===== config.mk =====
export PLATFORM = asap7
export DESIGN_NAME = fifo_wr_arbiter_flat
export DESIGN_NICKNAME = d
export VERILOG_FILES = /design/src/rtl/fifo_wr_arbiter_if.sv /design/src/rtl/fifo_wr_arbiter.sv /design/src/flat_wrapper.sv
export SDC_FILE = /design/constraint.sdc
export NUM_CORES = 1
export LEC_CHECK = 0
export ABC_AREA = 0
export BUFFER_PORTS_ARGS = -buffer_cell BUFx4_ASAP7_75t_R
export CAP_MARGIN = 20
export CORE_ASPECT_RATIO = 1.5
export CORE_MARGIN = 1
export CORE_UTILIZATION = 46
export CORNER = TC
export DETAILED_ROUTE_END_ITERATION = 7
export GPL_TIMING_DRIVEN = 0
export PLACE_DENSITY = 0.85
export RECOVER_POWER = 25
export SYNTH_ARGS = -nofsm -noshare
export SYNTH_HDL_FRONTEND = slang
export SYNTH_SLANG_ARGS = --single-unit
export TNS_END_PERCENT = 20

===== constraint.sdc =====
# times in ps, capacitances in fF
create_clock -name clk -period 310 [get_ports clk]
set_clock_uncertainty 20 [all_clocks]
set_input_delay 46.5 -clock clk [delete_from_list [all_inputs] [get_ports clk]]
set_output_delay 46.5 -clock clk [all_outputs]
set_load 2 [all_outputs]

===== src/rtl/fifo_wr_arbiter_if.sv =====
// fifo_wr_arbiter_if
//   Bundles the producer request/data lines, the sync_fifo write side and
//   the arbiter status outputs into one interface.
//   Signals:
//     req          producers -> arbiter   per-requester write request
//     req_data     producers -> arbiter   flattened data, slot i at [i*DW +: DW]
//     gnt          arbiter -> producers   one-hot accept
//     fifo_full    sync_fifo -> arbiter   full flag
//     fifo_wr_en   arbiter -> sync_fifo   write enable
//     fifo_wr_data arbiter -> sync_fifo   write data
//     busy         arbiter status         high while a burst owns the port
//     owner        arbiter status         index of current/last owner
//   Modports: slave = arbiter side, master = environment side.
interface fifo_wr_arbiter_if #(
    parameter int NREQ = 4,
    parameter int DW   = 8
);
    localparam int PW = $clog2(NREQ);

    logic [NREQ-1:0]    req;
    logic [NREQ*DW-1:0] req_data;
    logic [NREQ-1:0]    gnt;
    logic               fifo_full;
    logic               fifo_wr_en;
    logic [DW-1:0]      fifo_wr_data;
    logic               busy;
    logic [PW-1:0]      owner;

    modport slave (
        input  req, req_data, fifo_full,
        output gnt, fifo_wr_en, fifo_wr_data, busy, owner
    );

    modport master (
        output req, req_data, fifo_full,
        input  gnt, fifo_wr_en, fifo_wr_data, busy, owner
    );
endinterface


===== src/rtl/fifo_wr_arbiter.sv =====
// fifo_wr_arbiter
//   Round-robin arbiter sharing one sync_fifo write port between NREQ
//   producers. Grants are same-cycle handshakes; a winner may keep the port
//   for up to BURST_LEN consecutive beats so its burst lands contiguously.
//   Ports:
//     clk        clock, all state on rising edge
//     rst        synchronous active-high reset
//     bus        fifo_wr_arbiter_if.slave (req/req_data/gnt, fifo_full,
//                fifo_wr_en/fifo_wr_data, busy, owner)
//   Optional (macro FIFO_ARB_CNT_EN):
//     cnt_clr    clears all beat counters (wins over a same-cycle accept)
//     beat_cnt   per-requester 16-bit saturating accepted-beat counters
module fifo_wr_arbiter #(
    parameter int NREQ      = 4,
    parameter int DW        = 8,
    parameter int BURST_LEN = 4
) (
    input  logic                  clk,
    input  logic                  rst,
`ifdef FIFO_ARB_CNT_EN
    input  logic                  cnt_clr,
    output logic [NREQ*16-1:0]    beat_cnt,
`endif
    fifo_wr_arbiter_if.slave      bus
);
    localparam int PW = $clog2(NREQ);
    localparam logic [7:0] BL8 = 8'(BURST_LEN);

    typedef enum logic {IDLE, HOLD} state_t;

    state_t          state_q, state_d;
    logic [PW-1:0]   ptr_q, ptr_d;
    logic [7:0]      cnt_q, cnt_d;
    logic [NREQ-1:0] gnt;
    logic [DW-1:0]   wr_data;
    logic [PW-1:0]   sel;
    logic            any;

    // Round-robin pick: walk the scan order backwards so the last hit is
    // the first requester after ptr (ptr itself is checked last).
    always_comb begin
        sel = ptr_q;
        any = 1'b0;
        for (int k = NREQ; k >= 1; k--) begin
            if (bus.req[PW'((int'(ptr_q) + k) % NREQ)]) begin
                sel = PW'((int'(ptr_q) + k) % NREQ);
                any = 1'b1;
            end
        end
    end

    always_comb begin
        state_d = state_q;
        ptr_d   = ptr_q;
        cnt_d   = cnt_q;
        gnt     = '0;
        case (state_q)
            IDLE: begin
                if (!bus.fifo_full && any) begin
                    gnt[sel] = 1'b1;
                    ptr_d    = sel;
                    cnt_d    = 8'd1;
                    state_d  = (BURST_LEN > 1) ? HOLD : IDLE;
                end
            end
            HOLD: begin
                // A full FIFO freezes the burst; ownership is kept.
                if (!bus.fifo_full) begin
                    if (bus.req[ptr_q]) begin
                        gnt[ptr_q] = 1'b1;
                        cnt_d      = cnt_q + 8'd1;
                        if (cnt_d == BL8) state_d = IDLE;
                    end else begin
                        // Owner dropped out: one bubble, then re-arbitrate.
                        state_d = IDLE;
                        cnt_d   = '0;
                    end
                end
            end
            default: state_d = IDLE;
        endcase
        if (rst) gnt = '0;
    end

    always_comb begin
        wr_data = '0;
        for (int i = 0; i < NREQ; i++) begin
            if (gnt[i]) wr_data = bus.req_data[i*DW +: DW];
        end
    end

    always_ff @(posedge clk) begin
        if (rst) begin
            state_q <= IDLE;
            ptr_q   <= PW'(NREQ - 1);
            cnt_q   <= '0;
        end else begin
            state_q <= state_d;
            ptr_q   <= ptr_d;
            cnt_q   <= cnt_d;
        end
    end

    assign bus.gnt          = gnt;
    assign bus.fifo_wr_en   = |gnt;
    assign bus.fifo_wr_data = wr_data;
    assign bus.busy         = !rst && (state_q == HOLD);
    // Report the post-reset owner immediately, even before the first edge.
    assign bus.owner        = rst ? PW'(NREQ - 1) : ptr_q;

`ifdef FIFO_ARB_CNT_EN
    for (genvar i = 0; i < NREQ; i++) begin : g_cnt
        logic [15:0] bcnt_q, bcnt_d;

        always_comb begin
            bcnt_d = bcnt_q;
            if (bus.req[i] && gnt[i] && bcnt_q != 16'hFFFF) bcnt_d = bcnt_q + 16'd1;
            if (cnt_clr) bcnt_d = '0;
        end

        always_ff @(posedge clk) begin
            if (rst) bcnt_q <= '0;
            else     bcnt_q <= bcnt_d;
        end

        assign beat_cnt[i*16 +: 16] = bcnt_q;
    end
`endif
endmodule


===== src/flat_wrapper.sv =====
// flat-port wrapper written by rule: the top's interface ports become plain ports
module fifo_wr_arbiter_flat 
#(
    parameter int NREQ      = 4,
    parameter int DW        = 8,
    parameter int BURST_LEN = 4
)
  (clk, rst, bus_req, bus_req_data, bus_fifo_full, bus_gnt, bus_fifo_wr_en, bus_fifo_wr_data, bus_busy, bus_owner);
  fifo_wr_arbiter_if #(.NREQ(NREQ), .DW(DW)) bus_i ();
  input  logic clk;
  input  logic rst;
  input wire logic [$bits(bus_i.req)-1:0] bus_req;
  input wire logic [$bits(bus_i.req_data)-1:0] bus_req_data;
  input wire logic [$bits(bus_i.fifo_full)-1:0] bus_fifo_full;
  output wire logic [$bits(bus_i.gnt)-1:0] bus_gnt;
  output wire logic [$bits(bus_i.fifo_wr_en)-1:0] bus_fifo_wr_en;
  output wire logic [$bits(bus_i.fifo_wr_data)-1:0] bus_fifo_wr_data;
  output wire logic [$bits(bus_i.busy)-1:0] bus_busy;
  output wire logic [$bits(bus_i.owner)-1:0] bus_owner;
  assign bus_i.req = bus_req;
  assign bus_i.req_data = bus_req_data;
  assign bus_i.fifo_full = bus_fifo_full;
  assign bus_gnt = bus_i.gnt;
  assign bus_fifo_wr_en = bus_i.fifo_wr_en;
  assign bus_fifo_wr_data = bus_i.fifo_wr_data;
  assign bus_busy = bus_i.busy;
  assign bus_owner = bus_i.owner;
  fifo_wr_arbiter #(.NREQ(NREQ), .DW(DW), .BURST_LEN(BURST_LEN)) u_core (.clk(clk), .rst(rst), .bus(bus_i));
endmodule

* Yosys cells after proc, flatten, opt, wreduce, memory -nomap -nowiden
Cells that the tools add are included.
** Word-level totals
- Register bits :: 11
- Logic and storage cells :: 74
- Output and inout port bits :: 16
- Bits of input ports :: 39
** Cells by class
- Eq/ne operators :: 3
- $add $sub $neg :: 5
- Bitwise operators :: 1
- Reductions and logical operators :: 9
- Mux-type cells :: 45
- Magnitude comparators :: 8
** Operators by type and width (number)
- $mux 8 :: 7
- $mux 1 :: 19
- $lt 2x4->1 const B :: 4
- $mux 4 :: 4
- $pmux 8 s2 :: 1
- $bmux 1 s2 :: 5
- $mux 2 :: 5
- $add 8x1->8 const B :: 1
- $eq 8x3->1 const B :: 1
- $pmux 4 s2 :: 1
- $lt 2x3->1 const B :: 2
- $add 2x1->2 const B :: 2
- $add 2x2->2 const B :: 2
- $demux 1 s2 :: 2
- $ge 2x1->1 const B :: 2
- $logic_and 1x1->1 :: 4
- $reduce_and 2->1 :: 2
- $reduce_or 4->1 :: 1
- $logic_not 1->1 :: 2
- $ne 2x1->1 const B :: 1
- $ne 2x2->1 const B :: 1
- $pmux 1 s2 :: 1
- $not 1->1 :: 1

* Longest topological paths before layout
- Depth in word-level cells :: 19
- Depth in mapped cells :: 8

* Worst setup path before layout
OpenSTA, ideal clock, no wires.
- Path kind :: register to output
- Start :: reg u_core.ptr_q[0]
- End :: out bus_fifo_wr_data[0]
- Cell stages (with the launch flop) :: 9
- Path buffers :: 2
- Setup slack :: -20.6 ps
- Data required time :: 243.5 ps
- Data arrival time :: 264.1 ps
- Cell sequence :: DFFHQNx1 BUFx6f NAND2x1 AO21x1 NAND2x1 OA211x2 BUFx2 AO32x1 OR3x1
** On the way
- Word-level cells in the longest chain between the ends :: 19
- Elaborated cells on any way between the ends :: 46
- Classes of those cells :: add/sub (4); order compare (4); mux (35); reduce/logical (3)
** RTL lines
- start, declared :: RTL line fifo_wr_arbiter.sv:32 : logic [PW-1:0] ptr_q, ptr_d;
- start signal, assigned :: RTL line fifo_wr_arbiter.sv:95 : ptr_q <= PW'(NREQ - 1);
- start signal, assigned :: RTL line fifo_wr_arbiter.sv:99 : ptr_q <= ptr_d;
- $add 2x1->2 :: RTL line fifo_wr_arbiter.sv:45, fifo_wr_arbiter.sv:46
- $bmux 1 s2 :: RTL line fifo_wr_arbiter.sv:45 : if (bus.req[PW'((int'(ptr_q) + k) % NREQ)]) begin
- $mux 1 (not written as such) (2 in a row) :: RTL line fifo_wr_arbiter.sv:45
- $mux 2 (4 in a row) :: RTL line fifo_wr_arbiter.sv:45
- $lt 2x3->1 (not written as such) / $ge 2x1->1 (equally long branches) :: RTL line fifo_wr_arbiter.sv:60 : gnt[sel] = 1'b1;
- $logic_and 1x1->1 (not written as such) :: RTL line fifo_wr_arbiter.sv:60
- $mux 1 (not written as such) :: RTL line fifo_wr_arbiter.sv:60
- $demux 1 s2 :: RTL line fifo_wr_arbiter.sv:60
- $mux 4 :: RTL line fifo_wr_arbiter.sv:59 : if (!bus.fifo_full && any) begin
- $pmux 4 s2 * :: RTL line fifo_wr_arbiter.sv:57 : case (state_q)
- $mux 4 * :: RTL line fifo_wr_arbiter.sv:82 : if (rst) gnt = '0;
- $mux 8 (3 in a row) :: RTL line fifo_wr_arbiter.sv:88 : if (gnt[i]) wr_data = bus.req_data[i*DW +: DW];
- $mux 8 * :: RTL line fifo_wr_arbiter.sv:88
- end, declared :: RTL line flat_wrapper.sv:17 : output wire logic [$bits(bus_i.fifo_wr_data)-1:0] bus_fifo_wr_data;
Every way passes the cells marked *; elsewhere a longest branch is shown, timed or not. The select of a mux whose other input is x is not followed.

* Worst setup path in the final report
- Start :: reg u_core.ptr_q[0]
- End :: out bus_fifo_wr_data[5]
Same word-level chain as after synthesis.

==> flow_summary.toml <==
[run_status]
outcome = "finished, violations left"
violations = "negative setup slack"

[synthesis]
syn_area_sq_um = 18.6
syn_avg_cell_area_sq_um = 0.112
ys_ff_latch = 11
netlist_instances = 166
synthFlopType = "DFFHQNx1"
synth-async-reset-ratio = 0
yosysWarnings = 1
synth_seq_area_share = 0.172
syn-num-nets = 205
synth_cell_types = 29
synthTopCellsByArea = "DFFHQNx1, OR3x1, AO222x2"
synth_area_leader_cell = "DFFHQNx1"
synth_top_area_share = 0.172

[global_routing]
grt_pass1_wl_um = 841
grt_max_degree = 12
grt_overflow_total = 0
grt_usage = 0.0901
grt_pass1_vias = 1864

[sta]
rsz0062_at_grt = "yes"
setup_viol = 15
hold_violations = 0
tightest_slew_ps = 76.0
period_share = 1.27
relSlewSlack = 0.763
slew_viol_final = 0
layout_setup_ws_ps = -82.7
finalCriticalPeriod_ps = 393
fmax_mhz = 2550

[power_and_ir_drop]
p_per_area_mw_per_mm2 = 6000
worst_ir_drop_vdd_mv = 2.00
power_frac_comb = 0.487
leakage_nw = 28.5
p_int_w = 0.000110
power.share.clock = 0.237
p_switching_w = 0.0000549
power_frac_seq = 0.277
swShare = 0.332

[place]
routabilityCongestion = 0.491
port-buffer-count = 54
pre_cts_ws_ps = -56.3
place_area_sq_um = 25.8
hpwl_um = 396

[die]
initial_core_util = 0.480
coreArea_sq_um = 38.8
die-area_sq_um = 70.5
die_h_um = 9.79
io-pin-count = 55
die_w_um = 7.20
num_rows = 28

[route]
drt_iter0_markers = 41
first_pass_iters = 3
drt-total-wl_um = 531
drc = 0
ant_nets = 0
vias = 1998
vias_per_cell = 7.01
wl_per_cell_um = 1.86

[layout]
diodes = 0
nets = 269
layout-drive-gt1-share = 0.485
design_area_sq_um = 27.6
syn_to_final_growth_pct = 47.9

[clock_tree]
cts_tree = "built"
clk_pin_slew_worst_paths_ps = 21
cts.sinks = 11
clk-insertion-delay-late_ps = 43
numCtsBuffers = 3
htreeDepth = 1
cts_buffer_depth = 2
cts-root-buf = "BUFx2"

[min_path]
hp-class = "in2reg"

[worst_setup_path]
required_ps = 244
criticalPathCategory = "reg2out"
arrival_ps = 326
end_kind = "output port"
worstSetupStartpointType = "flop"
cp_max_fo = 5

[run]
maxCapViolCount = 0
==> worst max-delay path: stages (launching register included) <==
cell and delay, ps:
DFFHQNx1 60, BUFx3 24, NAND2x1 8, OA211x2 37, OR4x1 43, BUFx6f 24, NOR3x2 18, AO221x1 31
OR3x1 19, BUFx4f 19
==> routing by layer <==
layer  global-route usage  vias up  share of wire  wire length, um
M2                  0.198     1037           0.36              191
M1                      -      781              -                -
M6                      0        0              0                0
M7                      0        -              0                0
M4                 0.0242       22           0.12               62
M3                  0.182      158           0.49              258
M5                 0.0317        0          0.034               18
==> worst paths after layout <==
path	slack, ps	cells past startpoint	start	end
hold / removal	14	2	rst	u_core.ptr_q[0]
setup / recovery	-83	9	u_core.ptr_q[0]	bus_fifo_wr_data[5]
setup reg to reg	-21	9	u_core.ptr_q[0]	u_core.cnt_q[7]
hold reg to reg	47	1	u_core.cnt_q[6]	u_core.cnt_q[6]
==> power by group through the flow <==
stage / logic [W] / registers [W] / clock network [W]
after floorplan: 0.0000446 / 0.0000473 / 0
after global placement: 0.0000735 / 0.0000475 / 0
after detailed placement: 0.0000735 / 0.0000475 / 0
after CTS: 0.0000793 / 0.0000456 / 0.0000393
after global routing: 0.0000833 / 0.0000458 / 0.0000406
final: 0.0000804 / 0.0000457 / 0.0000391
==> Yosys cell counts, types with 3 or more instances <==
cell / count
NAND2x1: 10
OA211x2: 5
AO222x2: 8
AO32x1: 8
BUFx2: 5
AO221x1: 9
OR4x1: 4
NOR2x1: 9
AND3x1: 4
OR2x2: 4
DFFHQNx1: 11
OA21x2: 10
AND4x1: 10
INVx1: 18
AND2x2: 3
AO21x1: 12
OR3x1: 19
==> cell type report <==
class,instances,area [sq um]
Clock buffer,4,0.423
Buffer,9,1.04
Inverter,18,0.787
Timing Repair Buffer,58,6.02
Tap cell,56,1.63
Multi-Input combinational cell,129,14.4
Fill cell,221,11.2
Sequential cell,11,3.21
==> timing repair <==
| item | CTS | global route |
|---|---|---|
| setup buffers | 4 | 0 |
| hold buffers | 0 | 0 |
| resized for setup | 19 | 4 |
| gates cloned | 1 | 0 |
| pin swaps | 3 | 3 |
| endpoints found under the setup margin | 14 | 17 |
| endpoints found under the hold margin | 0 | 0 |
==> flip-flops by register name (all words and copies together) (netlist names) <==
name and cells:
u_core.cnt_q 8, u_core.state_q 1, u_core.ptr_q 2
==> cells by family (layout without fill, tap and decap cells) <==
family | Yosys count | after routing | synth area share
buf+inv | 27 | 89 | 0.0869
flops | 11 | 11 | 0.172
compound gates | 59 | 59 | 0.387
simple gates | 69 | 70 | 0.354
==> placed cells by master (no fill, tap or decap), types with 5 or more instances in the layout <==
master / n
BUFx4: 43
INVx1: 18
NAND2x1: 8
NOR2x1: 9
BUFx4f: 13
AO32x1: 8
OA211x2: 5
BUFx2: 6
AO21x1: 12
AO222x2: 8
OA21x2: 10
DFFHQNx1: 11
OR3x1: 19
AND4x1: 10
AO221x1: 9
==> through the flow <==
step | hold WS [ps] | total power [W] | cells | util | TNS (ps)
final | 14.0 | 0.000165 | 285 | 0.711 | -901
after floorplan | 32.2 | 0.0000919 | 166 | - | -116
after detailed placement | 47.2 | 0.000121 | 276 | 0.665 | -545
after global placement | 45.7 | 0.000121 | 276 | 0.665 | -552
after global routing | 12.0 | 0.000170 | 285 | 0.711 | -1050
after CTS | 13.0 | 0.000164 | 285 | 0.706 | -918
Note: power is estimated with default switching activity, not from simulation.
